**config.mk**
```make
export PLATFORM = ihp-sg13g2
export DESIGN_NAME = lc2k_mem_arbiter
export DESIGN_NICKNAME = d
export VERILOG_FILES = /design/src/rtl/lc2k_mem_pkg.sv /design/src/rtl/lc2k_rr_arb2.sv /design/src/rtl/lc2k_mem_arbiter.sv
export SDC_FILE = /design/constraint.sdc
export NUM_CORES = 1
export LEC_CHECK = 0
export ABC_CLOCK_PERIOD_IN_PS = 2700
export BUFFER_PORTS_ARGS = -buffer_cell sg13g2_buf_2
export CORE_MARGIN = 24
export CORE_UTILIZATION = 35
export CTS_BUF_LIST = sg13g2_buf_4
export CTS_CLUSTER_SIZE = 4
export DETAILED_ROUTE_END_ITERATION = 8
export HOLD_SLACK_MARGIN = 0.03
export PLACE_DENSITY = 0.68
export SETUP_SLACK_MARGIN = 0.3
export SLEW_MARGIN = 40
export SYNTH_ARGS = -nofsm -noshare
export SYNTH_HDL_FRONTEND = slang
export SYNTH_SLANG_ARGS = --single-unit
```
**constraint.sdc**
```tcl
create_clock -name clk -period 2.7 [get_ports clk]
set_input_delay 0.405 -clock clk [delete_from_list [all_inputs] [get_ports clk]]
set_output_delay 0.405 -clock clk [all_outputs]
set_load 0.005 [all_outputs]
```
**src/rtl/lc2k_mem_pkg.sv**
```systemverilog
// Shared types and constants for the LC2K memory arbiter.
package lc2k_mem_pkg;

  localparam int unsigned DEF_ADDR_W = 6;
  localparam int unsigned DEF_DATA_W = 32;

  localparam logic OWNER_IF = 1'b0;
  localparam logic OWNER_LS = 1'b1;

  typedef enum logic [1:0] {
    IDLE  = 2'd0,
    ISSUE = 2'd1,
    WAIT  = 2'd2,
    RESP  = 2'd3
  } arb_state_t;

endpackage

```
**src/rtl/lc2k_rr_arb2.sv**
```systemverilog
// Two-request round-robin picker: bit 0 is IF, bit 1 is LS.
// The last-grant history lives in the parent so this block stays combinational.
module lc2k_rr_arb2
  import lc2k_mem_pkg::*;
(
  input  logic [1:0] req,
  input  logic       last_gnt,
  output logic       gnt_valid,
  output logic       gnt_id
);

  // A lone request wins outright; on a tie the port not granted last wins.
  always_comb begin
    gnt_valid = |req;
    gnt_id    = OWNER_IF;
    if (req == 2'b11) begin
      gnt_id = ~last_gnt;
    end else if (req[1]) begin
      gnt_id = OWNER_LS;
    end
  end

endmodule

```
**src/rtl/lc2k_mem_arbiter.sv**
```systemverilog
// Shares one single-port LC2K memory between instruction fetch (IF) and
// load/store (LS). One transaction at a time: IDLE -> ISSUE -> [WAIT] -> RESP.
//
// Handshake: a port raises req and holds req/addr/we/wdata stable until its
// done pulses for one cycle; done marks the write committed or rdata valid.
// Requests are only sampled in IDLE, so a req seen while busy simply waits,
// and a req dropped after being sampled does not cancel the transaction.
module lc2k_mem_arbiter
  import lc2k_mem_pkg::*;
#(
  parameter int unsigned ADDR_W  = DEF_ADDR_W,
  parameter int unsigned DATA_W  = DEF_DATA_W,
  parameter int unsigned MEM_LAT = 1
) (
  input  logic              clk,
  input  logic              reset_n,
  input  logic              if_req,
  input  logic [ADDR_W-1:0] if_addr,
  output logic              if_done,
  output logic [DATA_W-1:0] if_rdata,
  input  logic              ls_req,
  input  logic              ls_we,
  input  logic [ADDR_W-1:0] ls_addr,
  input  logic [DATA_W-1:0] ls_wdata,
  output logic              ls_done,
  output logic [DATA_W-1:0] ls_rdata,
  output logic              mem_en,
  output logic              mem_we,
  output logic [ADDR_W-1:0] mem_addr,
  output logic [DATA_W-1:0] mem_wdata,
  input  logic [DATA_W-1:0] mem_rdata,
  output logic              arb_busy,
  output logic              arb_owner
);

  localparam int unsigned CNT_W = $clog2(MEM_LAT + 1);

  arb_state_t       state;
  logic [CNT_W-1:0] cnt;
  logic             last_gnt;
  logic             cmd_we;
  logic             gnt_valid;
  logic             gnt_id;

  lc2k_rr_arb2 u_rr (
    .req       ({ls_req, if_req}),
    .last_gnt  (last_gnt),
    .gnt_valid (gnt_valid),
    .gnt_id    (gnt_id)
  );

  // Transaction sequencer; every output is a register written here.
  always_ff @(posedge clk or negedge reset_n) begin
    if (!reset_n) begin
      state     <= IDLE;
      cnt       <= '0;
      last_gnt  <= OWNER_LS;
      cmd_we    <= 1'b0;
      mem_en    <= 1'b0;
      mem_we    <= 1'b0;
      mem_addr  <= '0;
      mem_wdata <= '0;
      if_done   <= 1'b0;
      ls_done   <= 1'b0;
      if_rdata  <= '0;
      ls_rdata  <= '0;
      arb_busy  <= 1'b0;
      arb_owner <= OWNER_IF;
    end else begin
      // Strobes and done pulses are single-cycle unless re-asserted below.
      mem_en  <= 1'b0;
      mem_we  <= 1'b0;
      if_done <= 1'b0;
      ls_done <= 1'b0;
      case (state)
        IDLE: begin
          if (gnt_valid) begin
            arb_owner <= gnt_id;
            last_gnt  <= gnt_id;
            arb_busy  <= 1'b1;
            mem_en    <= 1'b1;
            state     <= ISSUE;
            if (gnt_id == OWNER_LS) begin
              mem_addr  <= ls_addr;
              mem_wdata <= ls_wdata;
              mem_we    <= ls_we;
              cmd_we    <= ls_we;
            end else begin
              mem_addr <= if_addr;
              cmd_we   <= 1'b0;
            end
          end
        end
        ISSUE: begin
          if (cmd_we) begin
            // Writes commit in the mem_en cycle; only LS can write.
            ls_done <= 1'b1;
            state   <= RESP;
          end else begin
            cnt   <= CNT_W'(MEM_LAT - 1);
            state <= WAIT;
          end
        end
        WAIT: begin
          if (cnt == '0) begin
            if (arb_owner == OWNER_LS) begin
              ls_rdata <= mem_rdata;
              ls_done  <= 1'b1;
            end else begin
              if_rdata <= mem_rdata;
              if_done  <= 1'b1;
            end
            state <= RESP;
          end else begin
            cnt <= cnt - CNT_W'(1);
          end
        end
        RESP: begin
          arb_busy <= 1'b0;
          state    <= IDLE;
        end
        default: begin
          arb_busy <= 1'b0;
          state    <= IDLE;
        end
      endcase
    end
  end

endmodule

```
**ihp-sg13g2_excerpts/config.mk**
```make
# Some lines of ihp-sg13g2/config.mk
# The design's config.mk overrides what is set with ?=.
export DONT_USE_CELLS += \
sg13g2_lgcp_1 \
sg13g2_sighold \
sg13g2_slgcp_1 \
sg13g2_dfrbp_2
export CORE_MARGIN ?= 17.5
export PLACE_DENSITY ?= 0.65
export MIN_ROUTING_LAYER    ?= Metal2
export MAX_ROUTING_LAYER    ?= Metal5
```
**ihp-sg13g2_excerpts/tech.lef**
```lef
# Some lines of ihp-sg13g2/lef/sg13g2_tech.lef
LAYER Metal2
  TYPE ROUTING ;
  DIRECTION VERTICAL ;
  PITCH 0.48 ;
  WIDTH 0.20 ;
END Metal2
LAYER Metal3
  TYPE ROUTING ;
  DIRECTION HORIZONTAL ;
  PITCH 0.42 ;
  WIDTH 0.20 ;
END Metal3
LAYER Metal4
  TYPE ROUTING ;
  DIRECTION VERTICAL ;
  PITCH 0.48 ;
  WIDTH 0.20 ;
END Metal4
LAYER Metal5
  TYPE ROUTING ;
  DIRECTION HORIZONTAL ;
  PITCH 0.42 ;
  WIDTH 0.20 ;
END Metal5
# Some lines of ihp-sg13g2/lef/sg13g2_stdcell.lef
SITE CoreSite
  CLASS CORE ;
  SIZE 0.48 BY 3.78 ;
END CoreSite
```
**ihp-sg13g2_excerpts/setRC.tcl**
```tcl
# Some lines of ihp-sg13g2/setRC.tcl
# Resistance in kohm and capacitance in pF, per um of wire. Final timing uses extracted values instead.
set_layer_rc -layer Metal2 -resistance 2.53519E-03 -capacitance 1.69121E-04
set_layer_rc -layer Metal3 -resistance 1.54329E-03 -capacitance 1.82832E-04
set_layer_rc -layer Metal4 -resistance 6.31424E-04 -capacitance 1.66454E-04
set_layer_rc -layer Metal5 -resistance 6.84051E-04 -capacitance 8.57431E-05
set_wire_rc -signal -resistance 2.07259E-03 -capacitance 1.73072E-04
set_wire_rc -clock -resistance 2.48603E-03 -capacitance 1.44812E-04
```
**ihp-sg13g2_excerpts/cells.lib**
```liberty
/* An excerpt, not the whole library; the values are those that the flow read. It holds, for a
   selection of cell families, the type with the most instances after synthesis (run 1). Some cells
   of the worst setup path after synthesis (run 1) are included. Delay tables are given for some
   arcs of that path, cut to the rows and columns near its slews and loads. Where several tables fit
   an arc's edges, the slowest sets its delay; tables that set no delay on this path are left out.
   Other cells, attributes and tables are omitted. */
/* ihp-sg13g2/lib/sg13g2_stdcell_typ_1p20V_25C.lib */
library (sg13g2_stdcell_typ_1p20V_25C) {
  delay_model : table_lookup;
  capacitive_load_unit (1,pf);
  leakage_power_unit : "1pW";
  time_unit : "1ns";
  voltage_unit : "1V";
  nom_temperature : 25;
  nom_voltage : 1.2;
  operating_conditions (sg13g2_stdcell_typ_1p20V_25C) {
    process : 1;
    temperature : 25;
    voltage : 1.2;
  }
  lu_table_template (TIMING_DELAY_7x7ds1) {
    variable_1 : input_net_transition;
    variable_2 : total_output_net_capacitance;
  }
  cell (sg13g2_buf_4) {
    area : 14.5152;
    pin (X) {
      direction : "output";
      function : "A";
      max_capacitance : 1.2;
      timing () {
        related_pin : "A";
        timing_sense : positive_unate;
        timing_type : combinational;
        cell_rise (TIMING_DELAY_7x7ds1) {
          index_1 ("0.0186, 0.0966");
          index_2 ("0.001, 0.0936");
          values ( \
            "0.0708627, 0.146472", \
            "0.112562, 0.189354" \
          );
        }
      }
    }
    pin (A) {
      direction : "input";
      capacitance : 0.00370215;
    }
  }
  cell (sg13g2_buf_8) {
    area : 23.5872;
    cell_leakage_power : 692.69;
    pin (X) {
      direction : "output";
      function : "A";
      max_capacitance : 2.4;
      timing () {
        related_pin : "A";
        timing_sense : positive_unate;
        timing_type : combinational;
        cell_rise (TIMING_DELAY_7x7ds1) {
          index_1 ("0.0186, 0.0966");
          index_2 ("0.001, 0.1872, 0.312");
          values ( \
            "0.0558704, 0.128711, 0.172578", \
            "0.0936785, 0.167695, 0.211413" \
          );
        }
      }
    }
    pin (A) {
      direction : "input";
      capacitance : 0.00856578;
    }
  }
  cell (sg13g2_dfrbpq_1) {
    area : 48.9888;
    cell_leakage_power : 510.516;
    pin (Q) {
      direction : "output";
      function : "IQ";
      max_capacitance : 0.3;
    }
    pin (CLK) {
      direction : "input";
      capacitance : 0.00276968;
    }
    pin (D) {
      direction : "input";
      capacitance : 0.00141962;
    }
    pin (RESET_B) {
      direction : "input";
      capacitance : 0.00508666;
    }
    ff (IQ,IQN) {
      clear : "RESET_B'";
      clocked_on : "CLK";
      next_state : "D";
    }
  }
  cell (sg13g2_mux2_1) {
    area : 18.144;
    cell_leakage_power : 246.339;
    pin (X) {
      direction : "output";
      function : "(!S*A0)+(S*A1)";
      max_capacitance : 0.3;
      timing () {
        related_pin : "S";
        timing_sense : negative_unate;
        timing_type : combinational;
        when : "(A0 * !A1)";
        cell_fall (TIMING_DELAY_7x7ds1) {
          index_1 ("0.0186, 0.0966");
          index_2 ("0.001, 0.0234, 0.039");
          values ( \
            "0.138607, 0.204684, 0.240811", \
            "0.171992, 0.237997, 0.274246" \
          );
        }
      }
    }
    pin (A0) {
      direction : "input";
      capacitance : 0.00278055;
    }
    pin (A1) {
      direction : "input";
      capacitance : 0.00288461;
    }
    pin (S) {
      direction : "input";
      capacitance : 0.00505031;
    }
  }
  cell (sg13g2_nand3_1) {
    area : 9.072;
    pin (Y) {
      direction : "output";
      function : "!(A*B*C)";
      max_capacitance : 0.3;
      timing () {
        related_pin : "C";
        timing_sense : negative_unate;
        timing_type : combinational;
        cell_rise (TIMING_DELAY_7x7ds1) {
          index_1 ("0.0186, 0.0966, 0.174");
          index_2 ("0.001, 0.0234");
          values ( \
            "0.0313866, 0.0958941", \
            "0.0617536, 0.139592", \
            "0.0792797, 0.175198" \
          );
        }
      }
    }
    pin (A) {
      direction : "input";
      capacitance : 0.00287977;
    }
    pin (B) {
      direction : "input";
      capacitance : 0.00300949;
    }
    pin (C) {
      direction : "input";
      capacitance : 0.00297917;
    }
  }
  cell (sg13g2_nand4_1) {
    area : 10.8864;
    cell_leakage_power : 91.5718;
    pin (Y) {
      direction : "output";
      function : "!(A*B*C*D)";
      max_capacitance : 0.3;
    }
    pin (A) {
      direction : "input";
      capacitance : 0.00287103;
    }
    pin (B) {
      direction : "input";
      capacitance : 0.00301034;
    }
    pin (C) {
      direction : "input";
      capacitance : 0.00302907;
    }
    pin (D) {
      direction : "input";
      capacitance : 0.00299934;
    }
  }
  cell (sg13g2_o21ai_1) {
    area : 9.072;
    cell_leakage_power : 126.64;
    pin (Y) {
      direction : "output";
      function : "!((A1+A2)*B1)";
      max_capacitance : 0.3;
    }
    pin (A1) {
      direction : "input";
      capacitance : 0.00337155;
    }
    pin (A2) {
      direction : "input";
      capacitance : 0.0033406;
    }
    pin (B1) {
      direction : "input";
      capacitance : 0.00320963;
    }
  }
}
```
# Use of the excerpt's cells after synthesis (run 1)
synth_cells_by_type:
  columns: ["lib_cell", "count", "area_um2"]
  rows:
  - ["dfrbpq_1", 112, 5486.7]
  - ["mux2_1", 96, 1741.8]
  - ["nand4_1", 12, 130.6]
  - ["o21ai_1", 11, 99.8]
  - ["nand3_1", 9, 81.6]
  - ["buf_8", 6, 141.5]
  - ["buf_4", 3, 43.5]
  - ["other types (13)", 25, 226.8]
  - ["all cells", 274, 7952.5]

# Worst setup path after synthesis (run 1), arc by arc
# OpenSTA, ideal clock, no wires.
synth_launch:
  path_type: "input to register"
  port_arrival_ns: 0.4050
synth_arcs:
  columns: ["lib_cell", "pins", "edge_in_out", "in_slew_ns", "fanout", "load_pF", "cell_delay_ns", "t_out_ns"]
  rows:
  - ["buf_4", "A to X", "rise to rise", 0.0000, 10, 0.0354, 0.0889, 0.4939]
  - ["nand2b_2", "B to Y", "rise to fall", 0.0512, 7, 0.0201, 0.0822, 0.5762]
  - ["nand3_1", "C to Y", "fall to rise", 0.0758, 1, 0.0039, 0.0631, 0.6393]
  - ["buf_4", "A to X", "rise to rise", 0.0466, 8, 0.0516, 0.1274, 0.7667]
  - ["buf_8", "A to X", "rise to rise", 0.0678, 10, 0.0510, 0.0995, 0.8662]
  - ["mux2_1", "S to X", "rise to fall", 0.0404, 1, 0.0014, 0.1492, 1.0154]
synth_capture:
  arrival_time_ns: 1.0154
  t_required_ns: 2.5782
  path_slack_ns: 1.5628

==> results of run 1 <==
[sequential cells by signal (all words and copies together), names as in the netlist]
signal	cells
arb_busy	1
arb_owner	1
cmd_we	1
if_done	1
if_rdata	32
last_gnt	1
ls_done	1
ls_rdata	32
mem_addr	6
mem_en	1
mem_wdata	32
mem_we	1
state	2
[path summary, 6_finish.rpt]
path / cells past startpoint / slack [ps] / start / end
min reg2reg: 2 / 290 / cmd_we / cmd_we
min: 3 / 290 / ls_we / mem_we
max in group asynchronous: 4 / 1650 / reset_n / ls_rdata[9]
max reg2reg: 5 / 1230 / state[0] / mem_wdata[19]
min in group asynchronous: 1 / 310 / reset_n / mem_wdata[9]
max: 5 / 1230 / state[0] / mem_wdata[19]
[cell type report]
type / instances / area (um^2) / share of cell area (%)
multi-input cells: 142 / 2200 / 22.1
flip-flops and latches: 112 / 5490 / 55.2
repair buffers: 227 / 1990 / 20.0
inverters: 4 / 21.8 / 0.219
clock buffers: 17 / 247 / 2.48
[cell usage in the layout, fill, tap and decap left out]
master    synthesis  final
nand2b_2          1      1
nand2_1           3      3
buf_4             3     17
nor2_1            2      2
buf_2             4    189
mux2_1           96     96
inv_1             4      4
nand4_1          12     12
xor2_1            1      1
nor3_2            1      1
nor3_1            1      1
o21ai_1          11     11
dfrbpq_1        112    112
buf_1             3     38
or2_1             1      1
nor2_2            2      2
nand3_1           9      9
nand3b_1          1      1
a21o_1            1      1
[per-layer routing]
layer   up-vias  global-route usage, %
Metal5        -                      0
Metal4        0                      0
Metal3       33                   10.1
Metal2     1360                   14.6
Metal1     1526                      -
[power by group through the flow]
stage	Sequential (mW)	Clock (mW)	Combinational (mW)
after floorplan	3.65	0	0.857
after global placement	3.68	0	1.66
after detailed placement	3.69	0	1.69
after CTS	3.67	0.589	1.68
after global routing	3.73	0.647	1.79
final	3.66	0.561	1.64
[cell families after synthesis]
kind of cell	after synthesis	synth area share [%]
flip-flops	112	69.0
multiplexers	96	21.9
AND/OR/NAND/NOR	33	4.18
buffers and inverters	20	3.33
AO/OA/AOI/OAI	12	1.41
XOR/XNOR	1	0.183
[cells in the mapped netlist]
cell	count	area, um^2
mux2_1	96	1740
o21ai_1	11	99.8
buf_1	3	21.8
buf_2	4	36.3
nand3_1	9	81.6
nand2_1	3	21.8
buf_4	3	43.5
a21o_1	1	12.7
nand4_1	12	131
xor2_1	1	14.5
or2_1	1	9.07
inv_1	4	21.8
nand3b_1	1	12.7
nand2b_2	1	14.5
dfrbpq_1	112	5490
nor2_2	2	21.8
nor3_1	1	9.07
nor3_2	1	16.3
buf_8	6	142
nor2_1	2	14.5
[worst max-delay path, cell delays in order (launching register included)]
cell      delay, ps
dfrbpq_1        260
nor2_2          190
nand3_1         380
buf_1           170
buf_1           190
mux2_1          180
[through the flow]
step | cells | setup slack [ps] | total power [mW] | hold slack, ps
after floorplan | 274 | 1560 | 4.50 | 270
after global placement | 485 | 1190 | 5.33 | 282
after detailed placement | 485 | 1140 | 5.38 | 288
after CTS | 502 | 1210 | 5.94 | 268
after global routing | 502 | 1100 | 6.17 | 238
final | 502 | 1230 | 5.85 | 289
==> metrics.json, run 1 <==
{
  "run_status": "finished, violations left",
  "violations": "fanout limit",
  "grt_start_max_net_pins": 17,
  "switching_share_pct": 21.1,
  "cts.repair_timing.setup_buffer_count": 0,
  "postSynthNetCount": 355,
  "setup_violations": 0,
  "drt-pass1-iter-count": 4,
  "cap_viol_max_count": 0,
  "hold_path_class": "in2reg",
  "number_of_global_route_vias_before_repair": 3351,
  "drt_iter0_markers": 109,
  "share_seq_of_total_power_pct": 62.5,
  "via_count": 2919,
  "floorplan.initialDensity_pct": 35.8,
  "synthesis.instances": 274,
  "crit_path_end_kind": "register",
  "clock_power_share_pct": 9.6,
  "tapCellCount": 0,
  "finalHoldViolCount": 0,
  "power_switching_mw": 1.24,
  "cts_resized": 0,
  "clock_path_buffers": 2,
  "timing.critical_path.fanout_max": 8,
  "core_area_um2": 22200,
  "grt_first_pass_wirelength_mm": 26.1,
  "net_count_of_the_finished_layout": 585,
  "area.growth.synth_to_final_pct": 25.1,
  "nFillCells": 1274,
  "drcViolationCount": 0,
  "groute.usage.overall_pct": 6.06,
  "finalClockSkew_ps": 6.63,
  "antennaDiodeCount": 0,
  "cts.hold.buffers_added": 0,
  "timing.critical_path.from_type": "register",
  "grt_setup_unrepaired": "false",
  "postPlaceCellArea_um2": 9700,
  "finish.instance_area_um2": 9950,
  "detail_route.wirelength_mm": 17.8,
  "tightest_slew_margin_relative_to_the_limit_pct": 85.1,
  "chipHeight_um": 199,
  "yosys_register_bits": 112,
  "share_of_final_layout_standard_cells_stronger_than_drive_strength_1_pct": 41.8,
  "worst_ir_drop_vdd_mv": 7.50,
  "clkLatencyLatePin_ps": 300,
  "hpwlAfterDp_mm": 14.8,
  "cts.sinks": 112,
  "tns_ps": 0,
  "antenna_found_initial": 0,
  "avgViaCountPerCell": 5.81,
  "cell_internal_pwr_mw": 4.62,
  "route.detailed.wl_per_inst_um": 35.6,
  "row_count": 39,
  "cts_root_buf": "buf_4",
  "ys_seq_area_share_pct": 69.0,
  "dr.max_layer_used": "Metal4",
  "gp_congestion": 0.593,
  "wl_metal2_mm": 9.41,
  "grt_overflow": 0,
  "finalWorstPathRequiredPeriod_ps": 1470,
  "netlist_area_um2": 7950,
  "min_period_over_period_pct": 54.5,
  "worst_setup_hold_path_clk_slew_ps": 50,
  "h-tree-depth": 4,
  "cts_tree": "built",
  "syn_area_per_cell_um2": 29.0,
  "yosysWarningCount": 1,
  "yosys.cell_types.count": 20,
  "combPwrFrac_pct": 28.0,
  "worstSetupPathType": "reg2reg",
  "critPathRequiredTime_ps": 2880,
  "io_pins": 189,
  "max_fanout_violation_count": 1,
  "die_w_um": 199,
  "cp.arrival_ps": 1650,
  "timing.fmax_mhz": 679,
  "power_per_unit_of_standard_cell_area_nw_per_um2": 588,
  "slew_viol_final": 0,
  "fp.dieArea_um2": 39500,
  "io_buffer_count": 188,
  "cts_inserted_buffers": 17,
  "dr_wl_metal3_mm": 8.26,
  "ant_nets": 0,
  "dr_wl_metal4_um": 172,
  "power_leakage_nw": 836,
  "worst_pin_slew_ps": 374,
  "final_util_pct": 44.8
}
Note: power is estimated with default switching activity, not from simulation.
==> run 2: changes to the inputs <==
--- a/config.mk
+++ b/config.mk
@@ -5,7 +5,8 @@
 export SDC_FILE = /design/constraint.sdc
 export NUM_CORES = 1
 export LEC_CHECK = 0
-export ABC_CLOCK_PERIOD_IN_PS = 2700
+export ABC_AREA = 1
+export ABC_CLOCK_PERIOD_IN_PS = 1250
 export BUFFER_PORTS_ARGS = -buffer_cell sg13g2_buf_2
 export CORE_MARGIN = 24
 export CORE_UTILIZATION = 35
@@ -13,7 +14,7 @@
 export CTS_CLUSTER_SIZE = 4
 export DETAILED_ROUTE_END_ITERATION = 8
 export HOLD_SLACK_MARGIN = 0.03
-export PLACE_DENSITY = 0.68
+export PLACE_DENSITY = 0.7
 export SETUP_SLACK_MARGIN = 0.3
 export SLEW_MARGIN = 40
 export SYNTH_ARGS = -nofsm -noshare
==> constraint.sdc (replaced) <==
create_clock -name clk -period 1.25 [get_ports clk]
set_input_delay 0.1875 -clock clk [delete_from_list [all_inputs] [get_ports clk]]
set_output_delay 0.1875 -clock clk [all_outputs]
set_load 0.005 [all_outputs]
==> run 2 against run 1 <==
Against the previous run: the run still ends with fanout limit unresolved; fmax grew 63%; global-route usage grew 0.26 points; clock power grew 120%; flip-flop and latch count is the same; worst hold slack lost 230 ps; largest power group unchanged.
==> metrics.json, run 2 <==
{
  "critical-path-top-delay-family": "buffers and inverters",
  "power_switching": {"value": 3.07, "unit": "mW", "change": "+150%"},
  "grt_overflow": {"value": 0, "change": "unchanged"},
  "synthesis.instances": {"value": 445, "change": "+62%"},
  "worstPathBufferInverterCount": {"value": 4, "change": "+2"},
  "area.growth.synth_to_final_pct": 33.9,
  "syn_area_per_cell": {"value": 18.2, "unit": "um^2", "change": "-37%"},
  "cap_viol_max_count": {"value": 0, "change": "unchanged"},
  "worst_ir_drop_vdd": {"value": 13.8, "unit": "mV", "change": "+84%"},
  "worst-r2r-setup-slack": {"value": 350, "unit": "ps", "change": "-880 ps"},
  "hold-worst-slack": {"value": 57.1, "unit": "ps", "change": "-232 ps"},
  "avgViaCountPerCell": {"value": 5.28, "change": "-9.2%"},
  "share_seq_of_total_power": {"value": 62.3, "unit": "%", "change": "-0.2 points"},
  "tns": {"value": 0, "unit": "ps", "change": "unchanged"},
  "r2r_start": "state[1]",
  "switching_share": {"value": 24.6, "unit": "%", "change": "+3.5 points"},
  "critPathRequiredTime": {"value": 1420, "unit": "ps", "change": "-1460 ps"},
  "final_common_cell": "buf_2",
  "placement.setup.worst_slack": {"value": 119, "unit": "ps", "change": "-1020 ps"},
  "groute.usage.overall": {"value": 6.32, "unit": "%", "change": "+0.26 points"},
  "drt-pass1-iter-count": {"value": 4, "change": "unchanged"},
  "timing.critical_path.from": "state[1]",
  "nFillCells": {"value": 1281, "change": "+0.55%"},
  "cts.sinks": {"value": 112, "change": "unchanged"},
  "number_of_global_route_vias_before_repair": {"value": 3996, "change": "+19%"},
  "hpwlAfterDp": {"value": 16.1, "unit": "mm", "change": "+9.0%"},
  "cp.arrival": {"value": 1070, "unit": "ps", "change": "-580 ps"},
  "crit_path_cell_trace": "inv_2 > nor2_2 > nand2_2 > buf_8 > buf_2 > buf_8 > o21ai_1",
  "grt_first_pass_wirelength": {"value": 28.2, "unit": "mm", "change": "+8.0%"},
  "worstReg2RegEnd": "ls_rdata[21]",
  "net_count_of_the_finished_layout": {"value": 797, "change": "+36%"},
  "reg.largest.list": "if_rdata (32), ls_rdata (32), mem_wdata (32)",
  "core_area": {"value": 22400, "unit": "um^2", "change": "+0.96%"},
  "tightest_slew_margin_relative_to_the_limit": {"value": 90.8, "unit": "%", "change": "+5.7 points"},
  "fp.dieArea": {"value": 40100, "unit": "um^2", "change": "+1.6%"},
  "grt_start_max_net_pins": {"value": 17, "change": "unchanged"},
  "grt_setup_unrepaired": "true",
  "stdcell_count": {"value": 714, "change": "+42%"},
  "multi_input_area": {"value": 1990, "unit": "um^2", "change": "-9.6%"},
  "synth.largest_area_cell": "dfrbpq_1",
  "io_buffer_count": {"value": 188, "change": "unchanged"},
  "min_period_over_period": {"value": 72.1, "unit": "%", "change": "+18 points"},
  "antenna_found_initial": {"value": 0, "change": "unchanged"},
  "cts_inserted_buffers": {"value": 17, "change": "unchanged"},
  "cts_root_buf": "buf_4",
  "cts_tree": "built",
  "via_count": {"value": 3769, "change": "+29%"},
  "critPathSlowestCell": "dfrbpq_2",
  "timing.critical_path.from_type": "register",
  "finalHoldViolCount": {"value": 0, "change": "unchanged"},
  "share_of_final_layout_standard_cells_stronger_than_drive_strength_1": {"value": 34.6, "unit": "%", "change": "-7.2 points"},
  "worst_pin_slew": {"value": 232, "unit": "ps", "change": "-143 ps"},
  "final_setup_slack_of_the_worst_path": {"value": 349, "unit": "ps", "change": "-879 ps"},
  "crit_path_end_kind": "register",
  "timing.fmax": {"value": 1110, "unit": "MHz", "change": "+63%"},
  "drcViolationCount": {"value": 0, "change": "unchanged"},
  "power_leakage": {"value": 798, "unit": "nW", "change": "-4.6%"},
  "yosys_register_bits": {"value": 112, "change": "unchanged"},
  "io_pins": {"value": 189, "change": "unchanged"},
  "detail_route.wirelength": {"value": 19.8, "unit": "mm", "change": "+11%"},
  "clock_path_buffers": {"value": 2, "change": "unchanged"},
  "antennaDiodeCount": {"value": 0, "change": "unchanged"},
  "combPwrFrac": {"value": 27.8, "unit": "%", "change": "-0.2 points"},
  "synth_most_common_cell": "dfrbpq_1",
  "run_status": "finished, violations left",
  "layout.cells.most_common_list": "202 x buf_2, 110 x dfrbpq_1, 107 x nand2_1",
  "place.detailed.instances": {"value": 672, "change": "+39%"},
  "drt_iter0_markers": {"value": 190, "change": "+74%"},
  "violations": "fanout limit",
  "synth.top_cells.by_count": "112 x dfrbpq_1, 110 x nand2_1, 99 x o21ai_1, 71 x inv_1, 14 x nand3_1",
  "max_fanout_violation_count": {"value": 1, "change": "unchanged"},
  "clkLatencyLatePin": {"value": 300, "unit": "ps", "change": "about the same"},
  "area_used_by_sequential_logic_in_the_layout": {"value": 5490, "unit": "um^2", "change": "about the same"},
  "synth_ff_type": "dfrbpq_1",
  "finalWorstPathRequiredPeriod": {"value": 901, "unit": "ps", "change": "-571 ps"},
  "hold_path_class": "in2reg",
  "finalClockSkew": {"value": 8.70, "unit": "ps", "change": "+2.07 ps"},
  "slew_viol_final": {"value": 0, "change": "unchanged"},
  "gp_congestion": {"value": 0.564, "change": "-4.8%"},
  "yosys.cell_types.count": {"value": 16, "change": "-20%"},
  "clock_power_share": {"value": 9.9, "unit": "%", "change": "+0.3 points"},
  "r2r.worst_path.cells": {"value": 7, "change": "+2"},
  "timing.critical_path.fanout_max": {"value": 7, "change": "-1"},
  "postSynthNetCount": {"value": 526, "change": "+48%"},
  "ys_seq_area_share": {"value": 67.6, "unit": "%", "change": "-1.4 points"},
  "synthTopCellsByArea": "dfrbpq_1 68%, o21ai_1 11%, nand2_1 9.8%",
  "die_w": {"value": 200, "unit": "um", "change": "+0.77%"},
  "power_per_unit_of_standard_cell_area": {"value": 1150, "unit": "nW/um^2", "change": "+95%"},
  "final_util": {"value": 48.5, "unit": "%", "change": "+3.7 points"},
  "chipHeight": {"value": 200, "unit": "um", "change": "+0.77%"},
  "yosysWarningCount": {"value": 1, "change": "unchanged"},
  "cell_internal_pwr": {"value": 9.39, "unit": "mW", "change": "+100%"},
  "floorplan.initialDensity": {"value": 36.2, "unit": "%", "change": "+0.39 points"},
  "worst_setup_hold_path_clk_slew": {"value": 50, "unit": "ps", "change": "about the same"},
  "critical_path.max_stage_delay": {"value": 210, "unit": "ps", "change": "-170 ps"},
  "row_count": {"value": 39, "change": "unchanged"},
  "worstSetupPathType": "reg2reg",
  "worstSetupPathDepth": {"value": 7, "change": "+2"},
  "timing.critical_path.mode_cell": "buf_8",
  "setup_violations": {"value": 0, "change": "unchanged"},
  "tapCellCount": {"value": 0, "change": "unchanged"},
  "h-tree-depth": {"value": 4, "change": "unchanged"},
  "ant_nets": {"value": 0, "change": "unchanged"},
  "route.detailed.wl_per_inst": {"value": 27.7, "unit": "um", "change": "-22%"},
  "synthDominantCellAreaShare": {"value": 67.6, "unit": "%", "change": "-1.4 points"},
  "timing.critical_path.to": "ls_rdata[21]",
  "netlist_area": {"value": 8120, "unit": "um^2", "change": "+2.1%"}
}
[run 2: cell types whose count changed after synthesis, moves of 2 or more]
cell / change
buf_1: +3
nor2_1: +2
buf_4: -2
buf_8: -2
mux2_1: -96
inv_1: +67
nand4_1: -6
o21ai_1: +88
nand2_1: +107
buf_2: +9
nand3_1: +5
[run 2: how the worst min path moves through the flow]
stage,startpoint,end,depth (start not counted)
2_1_floorplan,cmd_we,cmd_we,2
3_3_place_gp,if_rdata[14],if_rdata[14],2
3_5_place_dp,ls_rdata[28],ls_rdata[28],2
4_1_cts,ls_wdata[3],mem_wdata[3],3
5_1_grt,ls_wdata[29],mem_wdata[29],3
6_report,ls_wdata[27],mem_wdata[27],3
[run 2: stage by stage]
step	power (mW)	area, um^2
after global placement	11.0	10100
after floorplan	9.08	8120
after CTS	12.4	10500
after global routing	13.2	10900
final	12.5	10900
after detailed placement	11.1	10100
[run 2: cell families (layout without fill, tap and decap cells)]
family                 after synthesis  after routing  share of synthesized area (%)
flip-flops                         112            112                           67.6
AO/OA/AOI/OAI                      101            101                           11.4
AND/OR/NAND/NOR                    137            137                           12.9
buffers and inverters               95            364                           8.09
[run 2: metal layers]
metal	GRT usage [%]	share of wire (%)	vias to the layer above	routed length [um]
Metal1	-	-	2036	-
Metal2	14.2	50	1700	9830
Metal3	11.4	50	33	9830
Metal4	0	0.70	0	138
Metal5	0	0	-	0
[run 2: cell type report]
cell class | count | share of cell area (%)
clock buffer | 17 | 2.27
inverter | 71 | 3.61
multi-input combinational | 238 | 18.3
sequential | 112 | 50.5
timing repair buffer | 276 | 25.3
[run 2: worst register-to-register path, stage by stage (launching register included)]
cell,delay (ps)
dfrbpq_2,210
inv_2,40
nor2_2,80
nand2_2,70
buf_8,100
buf_2,100
buf_8,80
o21ai_1,100
[run 2: what timing repair did]
item / 4_1_cts / 5_1_grt
hold buffers: 5 / 17
setup buffers: 2 / 1
gates resized for setup: 19 / 22
endpoints found under the hold margin: 5 / 17
pin swaps: 3 / 4
setup endpoints to repair: 80 / 85
[run 2: power by group through the flow]
stage	combinational (mW)	sequential [mW]	clock, mW
floorplan	1.36	7.72	0
global placement	3.20	7.79	0
detailed placement	3.29	7.81	0
CTS	3.37	7.76	1.27
global route	3.90	7.88	1.38
finish	3.47	7.76	1.23
==> run 3: changes to the inputs <==
--- a/config.mk
+++ b/config.mk
@@ -6,7 +6,7 @@
 export NUM_CORES = 1
 export LEC_CHECK = 0
 export ABC_AREA = 1
-export ABC_CLOCK_PERIOD_IN_PS = 1250
+export ABC_CLOCK_PERIOD_IN_PS = 900
 export BUFFER_PORTS_ARGS = -buffer_cell sg13g2_buf_2
 export CORE_MARGIN = 24
 export CORE_UTILIZATION = 35
@@ -14,7 +14,7 @@
 export CTS_CLUSTER_SIZE = 4
 export DETAILED_ROUTE_END_ITERATION = 8
 export HOLD_SLACK_MARGIN = 0.03
-export PLACE_DENSITY = 0.7
+export PLACE_DENSITY = 0.68
 export SETUP_SLACK_MARGIN = 0.3
 export SLEW_MARGIN = 40
 export SYNTH_ARGS = -nofsm -noshare
==> constraint.sdc (replaced) <==
create_clock -name clk -period 0.9 [get_ports clk]
set_input_delay 0.135 -clock clk [delete_from_list [all_inputs] [get_ports clk]]
set_output_delay 0.135 -clock clk [all_outputs]
set_load 0.005 [all_outputs]
==> run 3 against run 2 <==
Against the previous run: worst hold slack better by 1.5 ps; sequential power is 44% higher; first-iteration DRC count is 100% higher; die area stayed put; clock power is 53% higher; non-clock buffer count is 184 higher; critical endpoint is now mem_wdata[30]; utilization is 15 points higher; highest routed layer is now Metal5; routed wire length is 39% higher; clock-buffer cell count stayed put; largest cell class is now non-clock buffers; power is 75% higher; the run ends with fanout limit, setup timing unresolved; cell count is 28% higher.
==> metrics.json, run 3 (synthesis gave the netlist of run 2 again) <==
{
  "grt_overflow": {"value": 0, "change": "unchanged"},
  "number_of_global_route_vias_before_repair": {"value": 4827, "change": "+21%"},
  "postPlaceCellArea": {"value": 10500, "unit": "um^2", "change": "+3.9%"},
  "r2r_start": "last_gnt",
  "min-delay-start": "ls_addr[3]",
  "run_status": "finished, violations left",
  "crit_path_cell_trace": "inv_1 > nand2_2 > nand3_1 > buf_4 > buf_4 > buf_4 > nand2_1 > o21ai_1",
  "violations": "fanout limit, setup timing",
  "io_buffer_count": {"value": 188, "change": "unchanged"},
  "timing.hold.worst_endpoint": "mem_addr[3]",
  "final_common_cell": "buf_2",
  "r2r.worst_path.cells": {"value": 8, "change": "+1"},
  "combPwrFrac": {"value": 40.2, "unit": "%", "change": "+12 points"},
  "groute.usage.overall": {"value": 8.07, "unit": "%", "change": "+1.7 points"},
  "chipHeight": {"value": 200, "unit": "um", "change": "unchanged"},
  "ant_nets": {"value": 0, "change": "unchanged"},
  "max_fanout_violation_count": {"value": 1, "change": "unchanged"},
  "reg.largest.list": "if_rdata (32), ls_rdata (32), mem_wdata (32)",
  "route.detailed.wl_per_inst": {"value": 30.1, "unit": "um", "change": "+8.4%"},
  "die_w": {"value": 200, "unit": "um", "change": "unchanged"},
  "slew_viol_final": {"value": 0, "change": "unchanged"},
  "row_count": {"value": 39, "change": "unchanged"},
  "total_power": {"value": 21.8, "unit": "mW", "change": "+75%"},
  "min_period_over_period": {"value": 105, "unit": "%", "change": "+33 points"},
  "grt_first_pass_wirelength": {"value": 35.6, "unit": "mm", "change": "+26%"},
  "finalHoldViolCount": {"value": 0, "change": "unchanged"},
  "avgViaCountPerCell": {"value": 5.45, "change": "+3.3%"},
  "critPathRequiredTime": {"value": 1070, "unit": "ps", "change": "-350 ps"},
  "placement.setup.worst_slack": {"value": -18.2, "unit": "ps", "change": "-137 ps"},
  "hold_path_cell_cnt": {"value": 3, "change": "unchanged"},
  "worst_setup_hold_path_clk_slew": {"value": 50, "unit": "ps", "change": "about the same"},
  "power_per_unit_of_standard_cell_area": {"value": 1530, "unit": "nW/um^2", "change": "+33%"},
  "drcViolationCount": {"value": 0, "change": "unchanged"},
  "layout.cells.most_common_list": "167 x buf_2, 130 x buf_1, 99 x o21ai_1",
  "cts_root_buf": "buf_4",
  "cts.sinks": {"value": 112, "change": "unchanged"},
  "worstSetupPathType": "reg2reg",
  "worst_pin_slew": {"value": 210, "unit": "ps", "change": "-21.3 ps"},
  "net_count_of_the_finished_layout": {"value": 981, "change": "+23%"},
  "hold-worst-slack": {"value": 58.6, "unit": "ps", "change": "+1.49 ps"},
  "stdcell_count": {"value": 913, "change": "+28%"},
  "timing.fmax": {"value": 1050, "unit": "MHz", "change": "-5.0%"},
  "share_of_final_layout_standard_cells_stronger_than_drive_strength_1": {"value": 38.4, "unit": "%", "change": "+3.9 points"},
  "drt-pass1-iter-count": {"value": 5, "change": "+1"},
  "worstPathBufferInverterCount": {"value": 4, "change": "unchanged"},
  "antenna_found_initial": {"value": 0, "change": "unchanged"},
  "setup_violations": {"value": 29, "change": "+29"},
  "hpwlAfterDp": {"value": 16.9, "unit": "mm", "change": "+4.7%"},
  "clock_path_buffers": {"value": 2, "change": "unchanged"},
  "clkLatencyLatePin": {"value": 320, "unit": "ps", "change": "+20 ps"},
  "timing.critical_path.mode_cell": "buf_4",
  "crit_path_end_kind": "register",
  "gp_congestion": {"value": 0.597, "change": "+5.8%"},
  "critical-path-top-delay-family": "buffers and inverters",
  "power_leakage": {"value": 669, "unit": "nW", "change": "-16%"},
  "cell_internal_pwr": {"value": 16.2, "unit": "mW", "change": "+73%"},
  "via_count": {"value": 4979, "change": "+32%"},
  "floorplan.initialDensity": {"value": 36.2, "unit": "%", "change": "unchanged"},
  "drt_iter0_markers": {"value": 385, "change": "+100%"},
  "detail_route.wirelength": {"value": 27.4, "unit": "mm", "change": "+39%"},
  "critPathSlowestCell": "dfrbpq_1",
  "area.growth.synth_to_final_pct": 75.7,
  "io_pins": {"value": 189, "change": "unchanged"},
  "finish.instance_area": {"value": 14300, "unit": "um^2", "change": "+31%"},
  "timing.critical_path.fanout_max": {"value": 5, "change": "-2"},
  "hold_path_class": "in2reg",
  "cp.arrival": {"value": 1120, "unit": "ps", "change": "+50 ps"},
  "final_setup_slack_of_the_worst_path": {"value": -49.0, "unit": "ps", "change": "-397 ps"},
  "critical_path.max_stage_delay": {"value": 180, "unit": "ps", "change": "-30 ps"},
  "antennaDiodeCount": {"value": 0, "change": "unchanged"},
  "grt_start_max_net_pins": {"value": 17, "change": "unchanged"},
  "cts_inserted_buffers": {"value": 17, "change": "unchanged"},
  "worst-r2r-setup-slack": {"value": -50, "unit": "ps", "change": "-400 ps"},
  "finalClockSkew": {"value": 13.5, "unit": "ps", "change": "+4.84 ps"},
  "cts_tree": "built",
  "finalWorstPathRequiredPeriod": {"value": 949, "unit": "ps", "change": "+47.5 ps"},
  "final_util": {"value": 63.6, "unit": "%", "change": "+15 points"},
  "switching_share": {"value": 25.7, "unit": "%", "change": "+1.1 points"},
  "place.detailed.instances": {"value": 685, "change": "+1.9%"},
  "worst_ir_drop_vdd": {"value": 33.0, "unit": "mV", "change": "+140%"},
  "timing.critical_path.from_type": "register",
  "clock_power_share": {"value": 8.6, "unit": "%", "change": "-1.3 points"},
  "fp.dieArea": {"value": 40100, "unit": "um^2", "change": "unchanged"},
  "power_switching": {"value": 5.61, "unit": "mW", "change": "+83%"},
  "tapCellCount": {"value": 0, "change": "unchanged"},
  "tns": {"value": -572, "unit": "ps", "change": "-572 ps"},
  "grt_setup_unrepaired": "true",
  "worstReg2RegEnd": "mem_wdata[30]",
  "cap_viol_max_count": {"value": 0, "change": "unchanged"},
  "share_seq_of_total_power": {"value": 51.2, "unit": "%", "change": "-11 points"},
  "core_area": {"value": 22400, "unit": "um^2", "change": "unchanged"},
  "h-tree-depth": {"value": 4, "change": "unchanged"},
  "tightest_slew_margin_relative_to_the_limit": {"value": 91.6, "unit": "%", "change": "+0.85 points"}
}
## run 3: worst reg2reg max path, stage by stage, from the launching register on
cell      delay [ps]
dfrbpq_1         180
inv_1             50
nand2_2           50
nand3_1           60
buf_4            120
buf_4            110
buf_4            110
nand2_1           70
o21ai_1           60
## run 3: worst max path at each step
stage	start	end	slack, ps	depth (start not counted)
after floorplan	state[0]	mem_wdata[10]	50	6
after global placement	state[1]	if_rdata[7]	20	6
after detailed placement	state[1]	if_rdata[9]	-20	6
after CTS	state[0]	mem_wdata[29]	-20	6
after global routing	state[1]	ls_rdata[0]	-130	6
final	last_gnt	mem_wdata[30]	-50	8
## run 3: power by group through the flow
stage,Combinational (mW),Sequential [mW],Clock (mW)
after floorplan,2.14,10.7,0
after global placement,4.78,10.8,0
after detailed placement,4.96,10.9,0
after CTS,6.25,10.8,1.89
after global routing,9.46,11.3,2.12
final,8.76,11.2,1.88
## run 3: cell type report
cell class / count / area, um^2
multi-input cells: 238 / 2030
clock inverters: 15 / 81.6
repair buffers: 460 / 5910
clock buffers: 17 / 247
flip-flops and latches: 112 / 5590
fillers: 1025 / 8170
inverters: 71 / 397
## run 3: what timing repair did
item,CTS,global route
setup buffers,83,37
pin swaps,4,26
endpoints found under the hold margin,99,6
cloned,0,0
setup endpoints to repair,220,220
hold buffers,72,4
resized for setup,51,121
## run 3: per-layer routing
| layer | routed length (um) | vias to the layer above | GRT usage, % |
|---|---|---|---|
| Metal3 | 11300 | 247 | 12.9 |
| Metal5 | 16 | - | 0 |
| Metal1 | - | 2426 | - |
| Metal4 | 1420 | 4 | 0.0889 |
| Metal2 | 14800 | 2302 | 20.0 |
